<file path="config.mk">
export PLATFORM = ihp-sg13g2
export DESIGN_NAME = capture_window_sched
export DESIGN_NICKNAME = d
export VERILOG_FILES = /design/src/rtl/capture_window_sched.sv
export SDC_FILE = /design/constraint.sdc
export NUM_CORES = 1
export LEC_CHECK = 0
export BUFFER_PORTS_ARGS = -buffer_cell sg13g2_buf_2
export CAP_MARGIN = 20
export CORE_AREA = 25 25 265 268
export CTS_CLUSTER_SIZE = 8
export DETAILED_ROUTE_END_ITERATION = 8
export DIE_AREA = 0 0 290 293
export GPL_TIMING_DRIVEN = 0
export PLACE_DENSITY_LB_ADDON = 0.08
export SLEW_MARGIN = 5
export SYNTH_ARGS = -nofsm -noshare
export SYNTH_HDL_FRONTEND = slang
export SYNTH_SLANG_ARGS = --single-unit
export TNS_END_PERCENT = 100
</file>
<file path="constraint.sdc">
create_clock -name clk -period 2.4 [get_ports clk]
set_input_delay 0.24 -clock clk [delete_from_list [all_inputs] [get_ports clk]]
set_output_delay 0.24 -clock clk [all_outputs]
set_load 0.02 [all_outputs]
</file>
<file path="src/rtl/capture_window_sched.sv">
// Once-per-second capture window scheduler: after each second mark, waits start_dly
// cycles and then emits n_int windows of on_len cycles separated by off_len gaps.
module capture_window_sched #(
   parameter int CNT_W = 32,
   parameter int IDX_W = 16
) (
   input  logic             clk,
   input  logic             rst_n,
   input  logic             t1sec,
   input  logic             cfg_we,
   input  logic [1:0]       cfg_addr,
   input  logic [CNT_W-1:0] cfg_wdata,
   output logic             win_en,
   output logic             win_start,
   output logic [IDX_W-1:0] win_idx,
   output logic             busy,
   output logic             overrun
);

   typedef enum logic [1:0] {IDLE, DELAY, ON, OFF} state_t;

   state_t           state, state_nxt;
   logic             sync_p0, sync_p1, sync_p2, tick;
   logic [CNT_W-1:0] sh_start_dly, sh_on_len, sh_off_len;
   logic [IDX_W-1:0] sh_n_int;
   logic [CNT_W-1:0] on_len, off_len;
   logic [IDX_W-1:0] n_int;
   logic [CNT_W-1:0] cnt, cnt_nxt;
   logic [IDX_W-1:0] idx_nxt;
   logic             start_nxt;

   // t1sec synchronizer; tick is registered so it lands one cycle after the third sampling edge
   always_ff @(posedge clk) begin
      if (!rst_n) begin
         sync_p0 <= 1'b0;
         sync_p1 <= 1'b0;
         sync_p2 <= 1'b0;
         tick    <= 1'b0;
      end else begin
         sync_p0 <= t1sec;
         sync_p1 <= sync_p0;
         sync_p2 <= sync_p1;
         tick    <= sync_p1 & ~sync_p2;
      end
   end

   always_ff @(posedge clk) begin
      if (!rst_n) begin
         sh_start_dly <= '0;
         sh_on_len    <= '0;
         sh_off_len   <= '0;
         sh_n_int     <= '0;
      end else if (cfg_we) begin
         case (cfg_addr)
            2'd0:    sh_start_dly <= cfg_wdata;
            2'd1:    sh_on_len    <= cfg_wdata;
            2'd2:    sh_off_len   <= cfg_wdata;
            default: sh_n_int     <= cfg_wdata[IDX_W-1:0];
         endcase
      end
   end

   // start_dly is only consumed in the tick cycle, straight from the shadow copy
   always_ff @(posedge clk) begin
      if (!rst_n) begin
         on_len  <= '0;
         off_len <= '0;
         n_int   <= '0;
      end else if (tick) begin
         on_len  <= sh_on_len;
         off_len <= sh_off_len;
         n_int   <= sh_n_int;
      end
   end

   always_comb begin
      state_nxt = state;
      cnt_nxt   = cnt;
      idx_nxt   = win_idx;
      start_nxt = 1'b0;
      if (tick) begin
         idx_nxt = '0;
         if (sh_on_len == '0 || sh_n_int == '0) begin
            state_nxt = IDLE;
            cnt_nxt   = '0;
         end else if (sh_start_dly == '0) begin
            state_nxt = ON;
            cnt_nxt   = sh_on_len - CNT_W'(1);
            start_nxt = 1'b1;
         end else begin
            state_nxt = DELAY;
            cnt_nxt   = sh_start_dly - CNT_W'(1);
         end
      end else begin
         case (state)
            IDLE: ;
            DELAY: begin
               if (cnt == '0) begin
                  state_nxt = ON;
                  cnt_nxt   = on_len - CNT_W'(1);
                  start_nxt = 1'b1;
               end else begin
                  cnt_nxt = cnt - CNT_W'(1);
               end
            end
            ON: begin
               if (cnt != '0) begin
                  cnt_nxt = cnt - CNT_W'(1);
               end else if (win_idx == n_int - IDX_W'(1)) begin
                  state_nxt = IDLE;
               end else if (off_len == '0) begin
                  cnt_nxt   = on_len - CNT_W'(1);
                  idx_nxt   = win_idx + IDX_W'(1);
                  start_nxt = 1'b1;
               end else begin
                  state_nxt = OFF;
                  cnt_nxt   = off_len - CNT_W'(1);
               end
            end
            OFF: begin
               if (cnt == '0) begin
                  state_nxt = ON;
                  cnt_nxt   = on_len - CNT_W'(1);
                  idx_nxt   = win_idx + IDX_W'(1);
                  start_nxt = 1'b1;
               end else begin
                  cnt_nxt = cnt - CNT_W'(1);
               end
            end
            default: state_nxt = IDLE;
         endcase
      end
   end

   // outputs are registered from next-state so they line up with the state they describe
   always_ff @(posedge clk) begin
      if (!rst_n) begin
         state     <= IDLE;
         cnt       <= '0;
         win_idx   <= '0;
         win_start <= 1'b0;
         win_en    <= 1'b0;
         busy      <= 1'b0;
         overrun   <= 1'b0;
      end else begin
         state     <= state_nxt;
         cnt       <= cnt_nxt;
         win_idx   <= idx_nxt;
         win_start <= start_nxt;
         win_en    <= (state_nxt == ON);
         busy      <= (state_nxt != IDLE);
         if (tick && busy)
            overrun <= 1'b1;
         else if (cfg_we)
            overrun <= 1'b0;
      end
   end

endmodule

</file>
# After elaboration in Yosys (flattened, before gate mapping)
# Cells that the tools add are included.
[op_classes]
addsub = 7
eq_ne = 12
muxes = 31
n_bitwise = 4
reduce_logical = 22
[ops]
columns = ["operator", "count"]
rows = [
  ["$mux W32", 7],
  ["$sub A32 B1 Y32 const B", 5],
  ["$logic_not A32 Y1", 4],
  ["$mux W16", 4],
  ["$pmux W32 S2", 1],
  ["$pmux W16 S2", 1],
  ["$reduce_bool A32 Y1", 1],
  ["$add A16 B1 Y16 const B", 1],
  ["$eq A16 B16 Y1", 1],
  ["$logic_not A16 Y1", 1],
  ["$sub A16 B1 Y16 const B", 1],
  ["$mux W2", 7],
  ["$reduce_and A2 Y1", 5],
  ["$mux W1", 9],
  ["$eq A2 B2 Y1 const B", 4],
  ["$ne A2 B2 Y1 const B", 4],
  ["$reduce_bool A2 Y1", 3],
  ["$reduce_and A5 Y1", 1],
  ["$eq A2 B1 Y1 const B", 2],
  ["$ne A4 B4 Y1 const B", 1],
  ["$pmux W2 S2", 1],
  ["$reduce_or A2 Y1", 2],
  ["$not A1 Y1", 3],
  ["$reduce_bool A3 Y1", 1],
  ["other kinds (6)", 6],
]
[totals]
reg_bits = 250
input_bits = 38
out_inout_bits = 20
word_cells = 94

# Depth between registers and ports, before layout
# Gate-level depths: netlist of the first run.
[depth]
word_depth = 7
ltp_mapped = 14
mapped_depth_nobuf = 9

# Worst setup path after synthesis of the first run
# OpenSTA, ideal clock, no wires.
[synth_timing]
kind = "register to register"
from = "register n_int[0]"
to = "register cnt[18]"
setup_ps = 138
t_arrival_ps = 1594
required_ps = 2262
setup_slack_ps = 669
stages_incl_launch_ff = 14
n_path_buf = 5
synth_period_minus_slack_ps = 1731
path_cell_list = "dfrbpq_1 > buf_8 > nor4_2 > buf_4 > nand3_1 > buf_4 > or4_1 > and4_1 > buf_1 > nor3_1 > a21oi_2 > buf_8 > and2_1 > a221oi_1"
[synth_via]
elab_chain_len = 4
[synth_rtl]
columns = ["item", "line_no", "rtl"]
rows = [
  ["from (decl)", "27", "logic [IDX_W-1:0] n_int;"],
  ["from (signal assigned)", "72", "n_int <= sh_n_int;"],
  ["$sub A16 B1 Y16", "109", "end else if (win_idx == n_int - IDX_W'(1)) begin"],
  ["$eq A16 B16 Y1", "109", ""],
  ["$ne A4 B4 Y1 (no source line)", "-", ""],
  ["$reduce_and A2 Y1 (no source line)", "-", ""],
  ["to (signal assigned)", "147", "cnt <= cnt_nxt;"],
  ["to (decl)", "28", "logic [CNT_W-1:0] cnt, cnt_nxt;"],
]
# Every way passes these cells.
# A chain may end at the register's enable or synchronous reset.

# Worst setup path in the final report of the first run
[layout_timing]
from = "register sh_start_dly[3]"
to = "register cnt[26]"
[layout_via]
elab_chain_len = 4
word_cells_on_any_way = 5
classes_between = "add/sub (1); mux (3); reduce/logical (1)"
[layout_rtl]
columns = ["item", "line_no", "rtl"]
rows = [
  ["from (decl)", "24", "logic [CNT_W-1:0] sh_start_dly, sh_on_len, sh_off_len;"],
  ["from (signal assigned)", "55", "2'd0: sh_start_dly <= cfg_wdata;"],
  ["$sub A32 B1 Y32 / $logic_not A32 Y1 (equally long branches)", "92, 86", ""],
  ["$mux W32 *", "86", "end else if (sh_start_dly == '0) begin"],
  ["$mux W32 *", "83", "if (sh_on_len == '0 || sh_n_int == '0) begin"],
  ["$mux W32 *", "81", "if (tick) begin"],
]
# Every way passes the cells marked *; elsewhere a longest branch is shown, timed or not.

==> results.tsv, run 1 <==
metric	value	unit
Clk Latency, worst-skew pair	0.30	ns
critical path class	register to register	
Setup Skew	0.00686	ns
CTS Buf Count	41	
hold_sp	t1sec	
WP data required	2.57	ns
Die Ht	293	µm
Die ar.	85000	µm²
ant diodes	0	
hold path cells	2	
Pwr Density	325	nW/µm²
Yosys warning count	1	
distinct cell type count after synthesis	36	
sequential power share	53.9	%
R2R setup slack	0.11	ns
slew margin rel.	82.8	%
crit start category	register	
Synth Register Bits	250	
initial antenna violation count	0	
Seq/Total Area, Yosys	43.0	%
share of layout cells above drive strength 1	8.70	%
drt first pass iters	5	
Area Growth Syn to Fin	17.1	%
Max Root-Sink Buffers	3	
Final WS setup	0.106	ns
Worst R2R Start	sh_start_dly[3]	
Post-synth top flop	dfrbpq_1	
remaining antenna violation count	0	
unrepaired setup endpoints after global routing	false	
Place WS	-0.498	ns
WL/cell	29.5	µm
Total Routing Usage GR	10.7	%
max-fanout violation count	0	
mean area per synthesized cell	14.8	µm²
largest net degree at the start of global routing	9	
clk slew on worst S/H paths	0.03	ns
R2R depth	15	
GRT overflow	0	
Net Sw Frac	20.3	%
row count	63	
share of total power in the clock network	32.8	%
status	finished clean	
vias per cell	6.05	
Die Span X	290	µm
I/O Buffers	56	
Final Critical Period	2.29	ns
Worst Tran Pin Value	0.430	ns
H-Tree Depth	3	
Internal	8.62	mW
mapped cell area	28500	µm²
Slew Viols, Final	0	
placed instance area	31500	µm²
# DRC	0	
first-pass GRT wire length	104	mm
vias in the first global route	14400	
peak supply drop	10600	µV
CP endpoint kind	register	
hold crit path type	input pin to register	
finished layout cell area	33300	µm²
logic gate share of total power	13.4	%
Final setup viols	0	
Placeable Area	57000	µm²
Via Count	14300	
max_cap viols	0	
n_taps	0	
clock sink count	250	
Post-Synthesis Cells	1918	
clk root buf	buf_8	
RR Endpoint	cnt[26]	
# IOs	58	
DRT iter0 DRCs	979	
CP Max Fanout	8	
WP data arrival	2.47	ns
Total Wirelength	69.8	mm
sw power	2.20	mW
gpl congestion	0.501	
part of the cycle the worst path needs	95.6	%
Hold Crit Endpoint	sync_p0	
Initial Utilization	49.9	%
Max Clk Rate	436	MHz
nets	2407	
Leak	1650	nW
final hold vios	0	
hold bufs inserted after CTS	0	
DP HPWL	57.3	mm
CTS tree	built	
-- cells in the mapped netlist, drive strengths merged, types with 50 or more instances --
cell,n,share of area (%)
dfrbpq,250,43
nand2,282,7.2
nand2b,87,2.8
mux2,75,4.8
a21oi,247,7.9
o21ai,111,3.5
nor4,50,2.2
buf,269,8.5
nor3,65,2.2
nor2,72,1.8
xnor2,56,2.9
and2,65,2.1
-- cells in the final DEF (no fill, tap or decap), types with 39 or more instances in the layout --
cell      Yosys  routed
xnor2_1      56      56
a21oi_1     246     246
nand3_1      39      39
o21ai_1     111     111
tiehi         1     250
nor3_1       60      57
buf_2        44     110
dfrbpq_1    250     250
nor2_1       71      71
mux2_1       75      75
nor4_1       42      40
nand2_1     281     281
and2_1       65      65
nand2b_1     87      87
buf_1       198     285
-- cell families after synthesis --
family / count (synthesis) / synth area share, %
buffers and inverters: 300 / 9.08
other: 1 / 0.0255
AO/OA/AOI/OAI: 414 / 13.9
AND/OR/NAND/NOR: 797 / 25.0
flip-flops: 250 / 43.0
multiplexers: 75 / 4.78
XOR/XNOR: 81 / 4.13
-- repair_timing --
item,in CTS,in global routing
gates resized for setup,11,13
pin swaps,3,4
setup endpoints to repair,32,30
setup buffers,2,4
-- state kept, by name, indices dropped and copies added (netlist names) --
register / flops
on_len: 32
sync_p1: 1
win_en: 1
busy: 1
sh_on_len: 32
win_idx: 16
state: 2
win_start: 1
cnt: 32
sync_p2: 1
sh_n_int: 16
sh_start_dly: 32
overrun: 1
sh_off_len: 32
n_int: 16
off_len: 32
sync_p0: 1
tick: 1
-- worst max-delay path by stage --
stage / from / slack, ns / endpoint
floorplan: n_int[0] / 0.67 / cnt[18]
global placement: sh_on_len[5] / 0.32 / cnt[30]
detailed placement: cnt[0] / -0.50 / cnt[14]
CTS: sh_start_dly[3] / 0.006 / cnt[30]
global route: off_len[12] / 0.003 / cnt[9]
finish: sh_start_dly[3] / 0.11 / cnt[26]
-- metrics by stage --
| step | setup TNS [ns] | instances | power [mW] | utilization (%) | hold slack [ns] |
|---|---|---|---|---|---|
| after floorplan | 0 | 2167 | 6.82 | - | 0.214 |
| after global placement | 0 | 2223 | 7.17 | 54.0 | 0.217 |
| after detailed placement | -12.55 | 2320 | 7.25 | 55.2 | 0.222 |
| after CTS | 0 | 2364 | 10.8 | 58.3 | 0.0707 |
| after global routing | 0 | 2368 | 11.1 | 58.5 | 0.0720 |
| final | 0 | 2368 | 10.8 | 58.5 | 0.0962 |
-- metal layers --
metal	wire (µm)	vias up	track usage, %
Metal5	72	-	0
Metal1	-	7297	-
Metal4	3670	12	0.485
Metal2	33000	6518	24.5
Metal3	33000	502	18.3
-- critical path, stage by stage, from the launching register on --
cell      delay (ns)
dfrbpq_1        0.16
buf_1           0.13
or4_1           0.24
or2_1           0.10
buf_1           0.13
buf_4           0.14
nor4_2          0.15
buf_4           0.14
buf_4           0.12
buf_2           0.10
buf_2           0.14
a21oi_1         0.08
nand2_1         0.05
nand3_1         0.23
a21oi_1         0.16
a21oi_1         0.09
-- final cells by class --
type / count / area, µm²
Buffer: 269 / 2410
Clock buffer: 42 / 1710
Fill cell: 3156 / 23700
Inverter: 31 / 169
Multi-Input combinational cell: 1367 / 13700
Sequential cell: 250 / 12200
Tie cell: 250 / 1810
Timing Repair Buffer: 159 / 1320
-- power by group through the flow --
stage	sequential [mW]	combinational, mW	clock, mW
4_1_cts	5.83	1.40	3.55
3_5_place_dp	5.88	1.38	0
2_1_floorplan	5.86	0.959	0
6_report	5.83	1.45	3.55
3_3_place_gp	5.87	1.30	0
5_1_grt	5.84	1.58	3.72
No activity file was read; power rests on OpenSTA's default activity.
==> inputs of run 2 (changes only) <==
--- a/config.mk
+++ b/config.mk
@@ -8,11 +8,13 @@
 export BUFFER_PORTS_ARGS = -buffer_cell sg13g2_buf_2
 export CAP_MARGIN = 20
 export CORE_AREA = 25 25 265 268
+export CTS_BUF_LIST = sg13g2_buf_4
 export CTS_CLUSTER_SIZE = 8
 export DETAILED_ROUTE_END_ITERATION = 8
 export DIE_AREA = 0 0 290 293
 export GPL_TIMING_DRIVEN = 0
 export PLACE_DENSITY_LB_ADDON = 0.08
+export REMOVE_ABC_BUFFERS = 1
 export SLEW_MARGIN = 5
 export SYNTH_ARGS = -nofsm -noshare
 export SYNTH_HDL_FRONTEND = slang
==> run 2 against run 1 <==
Non-clock buffer count shrank 180. Largest power group unchanged. Total power fell by 16%. Critical endpoint is now cnt[18]. Clock skew is 0.024 ns higher. Global-route usage shrank 0.93 points. Utilization decreased by 3.8 points. Routed wire length is 7.6% lower. Die area stayed put. First-iteration DRC count is 22% lower. Combinational power decreased by 13%.
==> results.tsv, run 2 (synthesis gave the netlist of run 1 again) <==
metric	value	unit	change
DRT iter0 DRCs	765		was 979
largest net degree at the start of global routing	9		unchanged
DP HPWL	50.3	mm	was 57.3 mm
vias per cell	6.14		was 6.05
gpl congestion	0.488		was 0.501
status	finished clean		unchanged
WL/cell	29.0	µm	was 29.5 µm
ant diodes	0		unchanged
Final WS setup	0.0974	ns	was 0.106 ns
Die ar.	85000	µm²	unchanged
final setup TNS	0	ns	unchanged
peak supply drop	8000	µV	was 10,600 µV
clock sink count	250		unchanged
Leak	1720	nW	was 1650 nW
placed cell count	2108		was 2,320
H-Tree Depth	3		unchanged
CTS Buf Count	56		was 41
CP Max Fanout	8		unchanged
slew margin rel.	81.4	%	was 82.8%
most frequent cells in the layout	nand2_1 (281), tiehi (250), dfrbpq_1 (247), a21oi_1 (244), buf_1 (145)		was buf_1 (285), nand2_1 (281), dfrbpq_1 (250), tiehi (250), a21oi_1 (246)
Pwr Total	9.14	mW	was 10.8 mW
Clk Latency, worst-skew pair	0.42	ns	was 0.30 ns
WP data required	2.66	ns	was 2.57 ns
hold path cells	3		was 2
Die Ht	293	µm	unchanged
Setup Skew	0.0305	ns	was 0.00686 ns
Final setup viols	0		unchanged
row count	63		unchanged
commonest non-fill, non-tap cell in the layout	nand2_1		was buf_1
Pwr Density	293	nW/µm²	was 325 nW/µm²
n_taps	0		unchanged
Via Count	13700		was 14,300
max-fanout violation count	0		unchanged
Placeable Area	57000	µm²	unchanged
I/O Buffers	57		was 56
remaining antenna violation count	0		unchanged
crit start category	register		unchanged
Initial Utilization	49.9	%	unchanged
Total Wirelength	64.5	mm	was 69.8 mm
Fillers	3290		was 3,156
Final Critical Period	2.30	ns	was 2.29 ns
vias in the first global route	13500		was 14,400
Worst Tran Pin Value	0.467	ns	was 0.430 ns
hold_sp	cfg_wdata[7]		was t1sec
Non-Filler Instances	2225		was 2,368
share of layout cells above drive strength 1	8.45	%	was 8.70%
max_cap viols	0		unchanged
GRT overflow	0		unchanged
RR Endpoint	cnt[18]		was cnt[26]
nets	2242		was 2,407
Total Routing Usage GR	9.74	%	was 10.7%
Worst R2R Start	cnt[8]		was sh_start_dly[3]
Place WS	-0.637	ns	was -0.498 ns
R2R setup slack	0.1	ns	was 0.11 ns
CP endpoint kind	register		unchanged
Hold Crit Endpoint	sh_on_len[7]		was sync_p0
hold crit path type	input pin to register		unchanged
initial antenna violation count	0		unchanged
Max Root-Sink Buffers	3		unchanged
finished layout cell area	31200	µm²	was 33,300 µm²
Slew Viols, Final	0		unchanged
first-pass GRT wire length	96.7	mm	was 104 mm
WP data arrival	2.56	ns	was 2.47 ns
drt first pass iters	5		unchanged
clk root buf	buf_4		was buf_8
Die Span X	290	µm	unchanged
CTS tree	built		unchanged
final hold vios	0		unchanged
# IOs	58		unchanged
critical path class	register to register		unchanged
part of the cycle the worst path needs	95.9	%	was 95.6%
minimum hold slack	0.0337	ns	was 0.0962 ns
Area Growth Syn to Fin	9.57	%	was 17.1%
unrepaired setup endpoints after global routing	true		was false
# DRC	0		unchanged
post-layout util	54.7	%	was 58.5%
clk slew on worst S/H paths	0.05	ns	was 0.03 ns
placed instance area	29500	µm²	was 31,500 µm²
R2R depth	15		unchanged
Max Clk Rate	434	MHz	was 436 MHz
==> run 2: cell count changes in the layout (fill, tap and decap cells not counted), sizes merged <==
| cell | delta |
|---|---|
| buf | -185 |
| inv | +22 |
| dlygate4sd3 | +20 |
==> run 2: area by class of cell <==
cell class              instances  area, µm²  area share [%]
multi-input cells            1367      13800            44.1
flip-flops and latches        250      12300            39.3
repair buffers                248       2200            7.06
tie cells                     250       1810            5.82
clock buffers                  57        827            2.65
inverters                      31        169           0.541
clock inverters                22        156           0.500
==> run 2: critical path: stages (launching register included) <==
cell and delay (ns):
dfrbpq_1 0.24, nor4_2 0.19, nand4_1 0.13, buf_2 0.12, nor3_2 0.14, buf_8 0.12
buf_2 0.11, buf_4 0.14, nand2_2 0.10, nor3_2 0.11, a21oi_2 0.10, buf_2 0.13
buf_2 0.14, buf_2 0.14, and2_1 0.09, a221oi_1 0.15
==> run 2: worst max path at each step <==
stage | from | endpoint | slack (ns) | depth (start not counted)
floorplan | tick | cnt[18] | -1.23 | 6
global placement | tick | cnt[1] | -4.32 | 7
detailed placement | cnt[8] | cnt[18] | -0.64 | 14
CTS | off_len[1] | win_idx[12] | 0.00008 | 13
global route | off_len[1] | win_idx[12] | -0.06 | 13
finish | cnt[8] | cnt[18] | 0.1 | 15
==> run 2: repair_timing <==
item                       4_1_cts  5_1_grt
pin swaps                       10        6
setup buffers                   10       11
hold buffers                     2       18
setup endpoints to repair       51       43
gates cloned                     0        0
hold endpoints to repair         2       30
gates resized for setup         19       23
==> run 2: power by group <==
part	total (mW)	switching (mW)	internal (mW)
combinational	1.26	0.761	0.498
clock	2.04	1.12	0.917
sequential	5.85	0.0826	5.76
==> run 2: per-layer routing <==
metal	GRT usage (%)	routed length, µm	part of all wire (%)	vias up
Metal1	-	-	-	6986
Metal2	23.6	32500	50	6347
Metal3	15.9	29400	46	324
Metal4	0.227	2520	3.9	13
Metal5	0	85	0.13	-
